--- config.mk ---
export PLATFORM = asap7
export DESIGN_NAME = param_sync_fifo_flat
export DESIGN_NICKNAME = d
export VERILOG_FILES = /design/src/rtl/param_sync_fifo_if.sv /design/src/rtl/param_sync_fifo.sv /design/src/flat_wrapper.sv
export SDC_FILE = /design/constraint.sdc
export NUM_CORES = 1
export LEC_CHECK = 0
export ABC_AREA = 1
export BUFFER_PORTS_ARGS = -buffer_cell BUFx2_ASAP7_75t_R
export CAP_MARGIN = 10
export CELL_PAD_IN_SITES_DETAIL_PLACEMENT = 0
export CELL_PAD_IN_SITES_GLOBAL_PLACEMENT = 1
export CORE_ASPECT_RATIO = 1.1
export CORE_MARGIN = 2.5
export CORE_UTILIZATION = 54
export CORNER = TC
export CTS_CLUSTER_DIAMETER = 15
export DETAILED_ROUTE_END_ITERATION = 16
export GPL_TIMING_DRIVEN = 0
export PLACE_DENSITY = 0.89
export SYNTH_ARGS = -nofsm -noshare
export SYNTH_HDL_FRONTEND = slang
export SYNTH_SLANG_ARGS = --single-unit
--- constraint.sdc ---
# times in ps, capacitances in fF
create_clock -name clk -period 540 [get_ports clk]
set_clock_uncertainty 15 [all_clocks]
set_input_delay 108 -clock clk [delete_from_list [all_inputs] [get_ports clk]]
set_output_delay 108 -clock clk [all_outputs]
set_load 1 [all_outputs]
--- src/rtl/param_sync_fifo_if.sv ---
// param_sync_fifo_if: handshake/status bundle for param_sync_fifo.
//   master : producer/consumer side, which drives flush, wr_en, din and rd_en.
//   slave  : FIFO side, which drives dout, the flags, count and the error pulses.
// The parameters must match those of the attached param_sync_fifo.
interface param_sync_fifo_if #(
  parameter int DATA_W = 8,
  parameter int DEPTH  = 16
);
  localparam int CNT_W = $clog2(DEPTH) + 1;

  logic              flush;
  logic              wr_en;
  logic [DATA_W-1:0] din;
  logic              rd_en;
  logic [DATA_W-1:0] dout;
  logic              full;
  logic              empty;
  logic              almost_full;
  logic              almost_empty;
  logic [CNT_W-1:0]  count;
  logic              overflow;
  logic              underflow;

  modport master (
    output flush, wr_en, din, rd_en,
    input  dout, full, empty, almost_full, almost_empty, count, overflow, underflow
  );

  modport slave (
    input  flush, wr_en, din, rd_en,
    output dout, full, empty, almost_full, almost_empty, count, overflow, underflow
  );
endinterface

--- src/rtl/param_sync_fifo.sv ---
// param_sync_fifo: single-clock FIFO with exact status flags, programmable
// almost-full and almost-empty thresholds, an occupancy count, overflow and
// underflow error pulses, and a synchronous flush.
//
// Ports:
//   clk   rising-edge clock
//   rst   asynchronous, active-high reset
//   fifo  param_sync_fifo_if.slave, which carries:
//         flush, wr_en, din, rd_en                            (in)
//         dout, full, empty, almost_full, almost_empty,
//         count, overflow, underflow                          (out)
//
// Build option: PARAM_SYNC_FIFO_FWFT_EN selects first-word-fall-through.
//   In that mode dout shows mem[rd_ptr] while the FIFO is not empty and 0
//   while it is empty, and rd_en acknowledges (pops) the displayed word.
//   Without it, dout is a register that loads on each accepted read.
module param_sync_fifo #(
  parameter int DATA_W    = 8,
  parameter int DEPTH     = 16,
  parameter int AF_THRESH = DEPTH - 2,
  parameter int AE_THRESH = 2
) (
  input  logic            clk,
  input  logic            rst,
  param_sync_fifo_if.slave fifo
);
  localparam int ADDR_W = $clog2(DEPTH);
  localparam int CNT_W  = ADDR_W + 1;

  localparam logic [CNT_W-1:0]  FULL_C = CNT_W'(DEPTH);
  localparam logic [CNT_W-1:0]  AF_C   = CNT_W'(AF_THRESH);
  localparam logic [CNT_W-1:0]  AE_C   = CNT_W'(AE_THRESH);
  localparam logic [CNT_W-1:0]  CNT_1  = CNT_W'(1);
  localparam logic [ADDR_W-1:0] PTR_1  = ADDR_W'(1);

  logic [DATA_W-1:0] mem [DEPTH];
  logic [ADDR_W-1:0] wr_ptr, rd_ptr;
  logic [CNT_W-1:0]  count;
  logic              ovf_q, unf_q;
  logic              full_w, empty_w;
  logic              rd_ok, wr_ok;

  // The flags decode the registered count directly, so they are exact in the
  // cycle after each accepted operation.
  assign full_w  = (count == FULL_C);
  assign empty_w = (count == '0);

  // A write into a full FIFO is allowed when a read is requested in the same
  // cycle. A full FIFO is never empty, so that read is always accepted.
  assign rd_ok = fifo.rd_en && !empty_w;
  assign wr_ok = fifo.wr_en && (!full_w || fifo.rd_en);

  always_ff @(posedge clk or posedge rst) begin
    if (rst) begin
      wr_ptr <= '0;
      rd_ptr <= '0;
      count  <= '0;
      ovf_q  <= 1'b0;
      unf_q  <= 1'b0;
    end else if (fifo.flush) begin
      wr_ptr <= '0;
      rd_ptr <= '0;
      count  <= '0;
      ovf_q  <= 1'b0;
      unf_q  <= 1'b0;
    end else begin
      if (wr_ok) wr_ptr <= wr_ptr + PTR_1;
      if (rd_ok) rd_ptr <= rd_ptr + PTR_1;
      case ({wr_ok, rd_ok})
        2'b10:   count <= count + CNT_1;
        2'b01:   count <= count - CNT_1;
        default: count <= count;
      endcase
      ovf_q <= fifo.wr_en && !wr_ok;
      unf_q <= fifo.rd_en && !rd_ok;
    end
  end

  // Storage is not reset. During a flush its contents are don't-care, so the
  // write is gated off to keep the array quiet.
  always_ff @(posedge clk) begin
    if (wr_ok && !fifo.flush) mem[wr_ptr] <= fifo.din;
  end

`ifdef PARAM_SYNC_FIFO_FWFT_EN
  // The head word is visible without a read. Zero is driven while empty so
  // that stale array contents do not leak out.
  assign fifo.dout = empty_w ? '0 : mem[rd_ptr];
`else
  logic [DATA_W-1:0] dout_q;

  // On a read of a full FIFO with a simultaneous write, rd_ptr equals wr_ptr.
  // This register samples the old word, because the array write lands at the
  // same edge.
  always_ff @(posedge clk or posedge rst) begin
    if (rst)                          dout_q <= '0;
    else if (rd_ok && !fifo.flush)    dout_q <= mem[rd_ptr];
  end

  assign fifo.dout = dout_q;
`endif

  assign fifo.full         = full_w;
  assign fifo.empty        = empty_w;
  assign fifo.almost_full  = (count >= AF_C);
  assign fifo.almost_empty = (count <= AE_C);
  assign fifo.count        = count;
  assign fifo.overflow     = ovf_q;
  assign fifo.underflow    = unf_q;
endmodule

--- src/flat_wrapper.sv ---
// flat-port wrapper written by rule: the top's interface ports become plain ports
module param_sync_fifo_flat 
#(
  parameter int DATA_W    = 8,
  parameter int DEPTH     = 16,
  parameter int AF_THRESH = DEPTH - 2,
  parameter int AE_THRESH = 2
)
  (clk, rst, fifo_flush, fifo_wr_en, fifo_din, fifo_rd_en, fifo_dout, fifo_full, fifo_empty, fifo_almost_full, fifo_almost_empty, fifo_count, fifo_overflow, fifo_underflow);
  param_sync_fifo_if #(.DATA_W(DATA_W), .DEPTH(DEPTH)) fifo_i ();
  input  logic clk;
  input  logic rst;
  input wire logic [$bits(fifo_i.flush)-1:0] fifo_flush;
  input wire logic [$bits(fifo_i.wr_en)-1:0] fifo_wr_en;
  input wire logic [$bits(fifo_i.din)-1:0] fifo_din;
  input wire logic [$bits(fifo_i.rd_en)-1:0] fifo_rd_en;
  output wire logic [$bits(fifo_i.dout)-1:0] fifo_dout;
  output wire logic [$bits(fifo_i.full)-1:0] fifo_full;
  output wire logic [$bits(fifo_i.empty)-1:0] fifo_empty;
  output wire logic [$bits(fifo_i.almost_full)-1:0] fifo_almost_full;
  output wire logic [$bits(fifo_i.almost_empty)-1:0] fifo_almost_empty;
  output wire logic [$bits(fifo_i.count)-1:0] fifo_count;
  output wire logic [$bits(fifo_i.overflow)-1:0] fifo_overflow;
  output wire logic [$bits(fifo_i.underflow)-1:0] fifo_underflow;
  assign fifo_i.flush = fifo_flush;
  assign fifo_i.wr_en = fifo_wr_en;
  assign fifo_i.din = fifo_din;
  assign fifo_i.rd_en = fifo_rd_en;
  assign fifo_dout = fifo_i.dout;
  assign fifo_full = fifo_i.full;
  assign fifo_empty = fifo_i.empty;
  assign fifo_almost_full = fifo_i.almost_full;
  assign fifo_almost_empty = fifo_i.almost_empty;
  assign fifo_count = fifo_i.count;
  assign fifo_overflow = fifo_i.overflow;
  assign fifo_underflow = fifo_i.underflow;
  param_sync_fifo #(.DATA_W(DATA_W), .DEPTH(DEPTH), .AF_THRESH(AF_THRESH), .AE_THRESH(AE_THRESH)) u_core (.clk(clk), .rst(rst), .fifo(fifo_i));
endmodule
==> results.cfg, run 1 <==
[flow_run]
cap_violations = 0

[final_layout]
area_growth_pct = 8.52
layout-drive-gt1-share = 0.168
n_antenna_cell = 0
finalNetCount = 1112
fill_cells = 1338
final_cell_area_um2 = 143

[pwr]
finalPower_uw = 1230
switching_share = 0.362
clkPwrFrac = 0.257
power_density_nw_per_um2 = 8610
leakagePower_uw = 0.117
power_switching_uw = 445
p_int_uw = 785
power_frac_comb = 0.388
ir_worst_vdd_uv = 2930
pwr-share-seq = 0.355

[clocking]
path_clk_slew_ps = 17
post-cts-setup-buffers = 0
numCtsBuffers = 17
clockRootBuffer = BUFx4
clock_latency_ps = 86
htreeDepth = 4
hold_buffers = 0
clockBufferDepth = 2
cts_resized = 0
cts_tree = built
clock_sinks = 151

[die]
ioPinCount = 32
dieArea_um2 = 425
die_h_um = 21.4
initial_core_util = 0.557
core_area_um2 = 237
die_x_um = 19.9
rows = 59

[global_routing]
grt_max_degree = 24
grt_pass1_wl_um = 4610
grt_usage = 0.0884
grt_pass1_vias = 8009
overflow = 0

[timing]
setup_ws_ps = 137
fin_hold_ws_ps = 29.9
timing.slew.headroom = 0.395
fin_crit_ps = 403
fin_crit_sh = 0.746
rsz0062_at_grt = no
drv_slew = 0
fin_setup_tns_ps = 0
tightest_slew_ps = 194
max_freq_ghz = 2.48
finalSetupViolCount = 0
hold_violations = 0

[synthesis]
synth.avg_cell_area_um2 = 0.127
synthesis.area_um2 = 132
ys_ff_latch = 151
yosys.cell_types.count = 30
synth_seq_area_share = 0.350
synthCells = 1035
ys_warn_count = 1

[routing]
firstDrtPassIters = 2
ant_nets = 0
drc = 0
drt_iter0_drc = 120
vias = 9095
wl_per_cell_um = 2.54
drt-total-wl_um = 3120
viasPerCell = 7.41

[worst_hold_path]
min_path_type = primary input to flip-flop

[place]
place_congestion = 0.587
place_worst_setup_slack_ps = 151
place_area_um2 = 138
portBuffers = 21
hpwl_um = 2340

[setup_path]
cp_data_arrival_time_ps = 280
cp_max_fo = 5
start_kind = flip-flop
crit_type = flip-flop to output pin
crit_required_ps = 417
end_kind = output pin

[run_status]
status = finished clean
## per-stage QoR
stage | instances | util
after floorplan | 1057 | -
after global placement | 1196 | 0.582
after detailed placement | 1196 | 0.582
after CTS | 1228 | 0.604
after global routing | 1228 | 0.604
final | 1228 | 0.604
## cell usage after synthesis (all sizes together)
library cell  number  share of area
NAND2             20          0.015
OR3                2         0.0013
TIEHI              1        0.00033
AO32               1        0.00089
AND3               5         0.0033
AO21             147          0.098
INV              148          0.050
OA211              1        0.00089
OA21              18          0.014
AOI21            135           0.12
NOR2             135          0.091
AO22               1         0.0010
XOR2               3         0.0037
FA                 2         0.0031
AND2               5         0.0033
DFFASRHQN         23          0.066
NAND3             20          0.027
BUF               91          0.054
DFFHQN           128           0.28
OAI21             52          0.046
NOR3              97           0.12
## critical path, stage by stage (launching register included)
cell and delay [ps]:
DFFASRHQNx1 89, NAND2x2 40, NOR2x1 22, OA21x2 22, BUFx2 20
## power groups by stage
stage,clock network (uW),registers [uW],logic (uW)
2_1_floorplan,0,442,389
3_3_place_gp,0,446,472
3_5_place_dp,0,446,476
4_1_cts,317,437,477
5_1_grt,328,439,498
6_report,316,437,477
## cells by family after synthesis
kind of cell	after synthesis	synth area share
DFF	151	0.350
buffers and inverters	239	0.104
AOI/OAI and AO/OA	355	0.280
adders and majority gates	2	0.00310
and+or+nand+nor	284	0.260
xor gates and xnor gates	3	0.00365
other	1	0.000332
## layer usage
layer  wire length (um)  vias to the layer above  track usage
M1                    -                     3453            -
M2                 1170                     5041        0.205
M3                 1570                      555        0.183
M4                  329                       46       0.0226
M5                   52                        0       0.0166
M6                    0                        0            0
M7                    0                        -            0
## registers in the layout, indices dropped and copies added, names as in the netlist
name	flops
u_core.mem	128
u_core.rd_ptr	4
u_core.fifo.overflow	1
u_core.wr_ptr	4
u_core.fifo.dout	8
u_core.fifo.underflow	1
u_core.fifo.count	5
## worst paths after layout
check                                          start                     to  slack (ps)  cells past startpoint
worst max-delay path            u_core.fifo.count[2]      fifo_almost_empty         137                      4
worst min-delay path                      fifo_rd_en  u_core.fifo.underflow          30                      2
worst max register to register  u_core.fifo.count[2]   u_core.fifo.count[3]         157                      8
worst min register to register      u_core.mem[6][4]       u_core.mem[6][4]          48                      2
max in group asynchronous                        rst       u_core.wr_ptr[3]         416                      2
min in group asynchronous                        rst    u_core.fifo.dout[3]          53                      2
## area by class of cell
type	count	area (um^2)	share of cell area
buffer	91	7.07	0.0495
clock buffer	28	4.97	0.0348
clock inverter	4	0.321	0.00224
inverter	148	6.58	0.0460
multi-input combinational	644	72.0	0.503
sequential	151	46.0	0.322
tap	118	3.44	0.0241
tie	23	1.01	0.00704
timing repair buffer	21	1.53	0.0107
## placed cells by master (no fill, tap or decap), types with 4 or more instances in the layout
master	count
INVx1	142
AO21x1	147
BUFx10	18
INVx2	5
BUFx4f	4
AND2x2	5
AND3x1	5
NOR3x1	96
TIEHIx1	23
DFFHQNx1	128
NOR2x1	133
BUFx2	91
OAI21x1	52
OA21x2	18
DFFASRHQNx1	23
NAND3x1	17
NAND2x1	17
AOI21x1	135
INVx3	4
BUFx3	23
(Power assumes the default switching activity.)
==> run 2, diff against run 1 <==
- CORE_UTILIZATION: 54 -> 50
- PLACE_DENSITY: 0.89 -> 0.84
- clock period: 540 -> 420 ps (I/O delays scaled with it)
==> run 2 against run 1 <==
- cell count increased by 0.49%
- die area increased by 6.0%
- utilization decreased by 4.8 points
- critical path type is now flip-flop to flip-flop
- critical endpoint is now u_core.fifo.count[4]
==> results.cfg, run 2 (synthesis results as in run 1) <==
[setup_path]
crit_type = flip-flop to flip-flop
start_kind = flip-flop
crit_slowest_cell = DFFASRHQNx1
cp_data_arrival_time_ps = 443
crit_required_ps = 470
r2r_setup_slack_ps = 27
worstPathCellList = NAND3x1 -> OAI21x1 -> NOR2x2 -> FAx1 -> INVx1 -> NOR2x1 -> INVx1 -> NAND3x1 -> AOI21x1 -> NOR2x1 -> OAI21x1
reg2reg_from = u_core.fifo.count[2]
max_stage_delay_ps = 89
cp_max_fo = 7
worstRegToRegCells = 11
reg2reg_to = u_core.fifo.count[4]
end_kind = flip-flop

[pwr]
pwr-share-seq = 0.353
power_density_nw_per_um2 = 11100
leakagePower_uw = 0.117
clkPwrFrac = 0.263
p_int_uw = 1010
power_frac_comb = 0.384
power_switching_uw = 578
switching_share = 0.364
ir_worst_vdd_uv = 5240

[clocking]
hold_buffers = 0
clock_latency_ps = 86
cts_resized = 0
clock_sinks = 151
post-cts-setup-buffers = 0
htreeDepth = 4
numCtsBuffers = 17
cts_tree = built
clockRootBuffer = BUFx4
clockBufferDepth = 2
path_clk_slew_ps = 19

[final_layout]
multi_input_area_um2 = 72.0
n_antenna_cell = 0
final_util = 0.556
area_growth_pct = 8.75
area.sequential_um2 = 46.0
finalNetCount = 1112
largest_reg_flops = 128
layout_common_cells = AO21x1 (147), INVx1 (142), AOI21x1 (135)
largest_register = u_core.mem
layout_commonest_cell = AO21x1
fill_cells = 1434
layout-drive-gt1-share = 0.168
layoutNonFillerInstCount = 1234

[routing]
drt_iter0_drc = 147
wl_per_cell_um = 2.53
viasPerCell = 7.20
vias = 8887
drt-total-wl_um = 3120
drc = 0
ant_nets = 0
firstDrtPassIters = 4

[timing]
rsz0062_at_grt = no
fin_crit_sh = 0.935
tightest_slew_ps = 197
max_freq_ghz = 2.55
drv_slew = 0
finalSetupViolCount = 0
hold_violations = 0
fin_setup_tns_ps = 0
fin_crit_ps = 393
timing.slew.headroom = 0.384

[die]
core_area_um2 = 258
initial_core_util = 0.511
rows = 62
ioPinCount = 32
die_x_um = 20.5
dieArea_um2 = 451
die_h_um = 22.0

[flow_run]
cap_violations = 0

[worst_hold_path]
holdPathStages = 2
min_to = u_core.fifo.underflow
min_path_type = primary input to flip-flop
hp-start = fifo_rd_en

[place]
hpwl_um = 2380
place_congestion = 0.583
dpl.cell_count = 1202
portBuffers = 21

[global_routing]
grt_max_degree = 24
grt_pass1_vias = 7960
grt_pass1_wl_um = 4620
overflow = 0
grt_usage = 0.0840

[run_status]
status = finished clean
-- run 2: changes by cell type in the layout (fill, tap and decap cells not counted) --
cell | before | now
BUFx4f | 4 | 0
INVx5 | 1 | 3
BUFx10 | 18 | 17
BUFx24 | 1 | 2
BUFx2 | 91 | 90
INVx3 | 4 | 7
-- run 2: power groups by stage --
stage | Clock (uW) | Combinational [uW] | Sequential (uW)
floorplan | 0 | 500 | 568
global route | 430 | 639 | 564
CTS | 417 | 612 | 561
global placement | 0 | 607 | 574
finish | 417 | 610 | 560
detailed placement | 0 | 611 | 574
-- run 2: how the worst max path moves through the flow --
stage / endpoint / start / slack (ps) / cells after the start
detailed placement: u_core.fifo.count[3] / u_core.fifo.count[2] / 24 / 8
CTS: u_core.fifo.count[4] / u_core.fifo.count[2] / 25 / 11
finish: u_core.fifo.count[4] / u_core.fifo.count[2] / 27 / 11
floorplan: u_core.fifo.count[4] / u_core.fifo.count[2] / 54 / 11
global placement: u_core.fifo.count[4] / u_core.fifo.count[2] / 30 / 11
global route: u_core.fifo.count[4] / u_core.fifo.count[2] / 16 / 11
-- run 2: worst max-delay path: cells and delay by family, from the launching register on --
family / cells / cell delay, ps
AO/OA/AOI/OAI: 3 / 68
adder cells (fa/ha/maj): 1 / 36
buffers and inverters: 2 / 42
flip-flops: 1 / 89
AND/OR/NAND/NOR: 5 / 120
-- run 2: layer usage --
metal / up-vias / GRT usage / routed length (um)
M7: - / 0 / 0
M6: 0 / 0 / 1
M5: 2 / 0.0150 / 50
M4: 41 / 0.0224 / 293
M3: 432 / 0.176 / 1610
M2: 4959 / 0.192 / 1170
M1: 3453 / - / -
-- run 2: area by class of cell --
| class | instances | area share |
|---|---|---|
| multi-input cells | 644 | 0.502 |
| well taps | 124 | 0.0252 |
| clock buffers | 23 | 0.0326 |
| repair buffers | 21 | 0.0107 |
| clock inverters | 9 | 0.00519 |
| flip-flops and latches | 151 | 0.322 |
| tie cells | 23 | 0.00703 |
| inverters | 148 | 0.0459 |
| plain buffers | 91 | 0.0494 |
-- run 2: metrics by stage --
step	instance area, um^2	total power, uW	hold slack (ps)	worst slack, ps
after CTS	143	1590	4.73	25.4
final	143	1590	4.95	27.1
after global routing	143	1630	0.844	16.0
after detailed placement	138	1180	48.1	24.3
after global placement	138	1180	47.4	30.0
after floorplan	133	1070	46.1	54.1
==> run 3, diff against run 2 <==
- BUFFER_PORTS_ARGS: -buffer_cell BUFx2_ASAP7_75t_R -> -buffer_cell BUFx3_ASAP7_75t_R
==> run 3 against run 2 <==
- first-iteration DRC count unchanged
- critical path depth unchanged
- critical path type unchanged
- register-to-register slack improved by 2 ps
- routed wire length increased by 0.29%
- fmax increased by 0.58%
- combinational power increased by 2%
- count of clock-buffer cells in the layout increased by 1
- global-route usage increased by 0.093 points
==> results.cfg, run 3 (synthesis results as in run 1) <==
[clocking]
path_clk_slew_ps = 17
cts_tree = built
clock_latency_ps = 89
hold_buffers = 0
clockBufferDepth = 2
post-cts-setup-buffers = 0
htreeDepth = 4
numCtsBuffers = 17
clock_sinks = 151
clockRootBuffer = BUFx4
cts_resized = 0

[place]
portBuffers = 21
hpwl_um = 2370
place_worst_setup_slack_ps = 26.1
place_congestion = 0.586
place_area_um2 = 138

[setup_path]
cp_data_arrival_time_ps = 438
crit_type = flip-flop to flip-flop
end_kind = flip-flop
start_kind = flip-flop
cp_max_fo = 7
crit_required_ps = 467
reg2reg_from = u_core.fifo.count[2]
max_stage_delay_ps = 89
crit_family = simple AND/OR/NAND/NOR gates
worstPathCellList = NAND3x1 -> OAI21x1 -> NOR2x2 -> FAx1 -> INVx1 -> NOR2x1 -> INVx1 -> NAND3x1 -> AOI21x1 -> NOR2x1 -> OAI21x1
crit_slowest_cell = DFFASRHQNx1
reg2reg_to = u_core.fifo.count[4]
r2r_setup_slack_ps = 29
worstRegToRegCells = 11
path_buf_inv = 2

[timing]
rsz0062_at_grt = no
max_freq_ghz = 2.56
drv_slew = 0
tightest_slew_ps = 199
finalSetupViolCount = 0
fin_crit_sh = 0.930
timing.slew.headroom = 0.377
hold_violations = 0
fin_crit_ps = 391
setup_ws_ps = 29.4
fin_setup_tns_ps = 0

[global_routing]
grt_max_degree = 24
overflow = 0
grt_pass1_vias = 8046
grt_usage = 0.0849
grt_pass1_wl_um = 4680

[worst_hold_path]
holdPathStages = 2
min_path_type = primary input to flip-flop
hp-start = fifo_wr_en
min_to = u_core.fifo.overflow

[die]
initial_core_util = 0.511
rows = 62
dieArea_um2 = 451
core_area_um2 = 258
ioPinCount = 32
die_h_um = 22.0
die_x_um = 20.5

[final_layout]
largest_reg_flops = 128
largest_register = u_core.mem
layout-drive-gt1-share = 0.168
layout_commonest_cell = AO21x1
area_growth_pct = 9.37
layout_common_cells = AO21x1 (147), INVx1 (142), AOI21x1 (135)
final_cell_area_um2 = 144
n_antenna_cell = 0
finalNetCount = 1113

[pwr]
pwr-share-seq = 0.344
p_int_uw = 1050
clkPwrFrac = 0.274
switching_share = 0.357
leakagePower_uw = 0.119
power_frac_comb = 0.382
ir_worst_vdd_uv = 6740
power_switching_uw = 582
power_density_nw_per_um2 = 11300

[routing]
drc = 0
ant_nets = 0
drt-total-wl_um = 3130
wl_per_cell_um = 2.54
viasPerCell = 7.30
vias = 9014
drt_iter0_drc = 147
firstDrtPassIters = 3

[flow_run]
cap_violations = 0

[run_status]
status = finished clean
==> run 3: cell types whose count changed in the layout (fill, tap and decap cells not counted), sizes merged <==
cell | before | now
BUF | 135 | 137
INV | 157 | 155
==> run 3: routing by layer <==
| metal | track usage | up-vias | wire length (um) |
|---|---|---|---|
| M7 | 0 | - | 0 |
| M6 | 0 | 0 | 0 |
| M5 | 0.0138 | 0 | 50 |
| M4 | 0.0205 | 44 | 270 |
| M3 | 0.178 | 467 | 1610 |
| M2 | 0.197 | 5050 | 1210 |
| M1 | - | 3453 | - |
==> run 3: power by group through the flow <==
stage	Combinational, uW	Sequential (uW)	Clock [uW]
after CTS	621	561	448
after global routing	649	563	460
final	622	560	446
after floorplan	500	568	0
after global placement	617	574	0
after detailed placement	620	574	0
==> run 3: final cells by class <==
class | instances | area, um^2
fillers | 1418 | 114
multi-input cells | 644 | 72.0
flip-flops and latches | 151 | 46.0
plain buffers | 91 | 7.07
inverters | 148 | 6.58
clock buffers | 24 | 5.23
well taps | 124 | 3.62
repair buffers | 22 | 1.91
tie cells | 23 | 1.01
clock inverters | 7 | 0.612
==> run 3: worst max path at each step <==
stage,startpoint,slack [ps],endpoint,cells after the start
floorplan,u_core.fifo.count[2],54,u_core.fifo.count[4],11
global placement,u_core.fifo.count[2],30,u_core.fifo.count[4],11
detailed placement,u_core.fifo.count[2],26,u_core.fifo.count[3],8
CTS,u_core.fifo.count[2],28,u_core.fifo.count[4],11
global route,u_core.fifo.count[2],16,u_core.fifo.count[4],11
finish,u_core.fifo.count[2],29,u_core.fifo.count[4],11
==> run 3: through the flow <==
step,hold slack (ps),cells,power (uW),utilization
floorplan,46.1,1057,1070,-
global placement,47.4,1202,1190,0.536
detailed placement,48.0,1202,1190,0.536
CTS,0.581,1233,1630,0.559
global route,3.47,1234,1670,0.559
finish,7.68,1234,1630,0.559
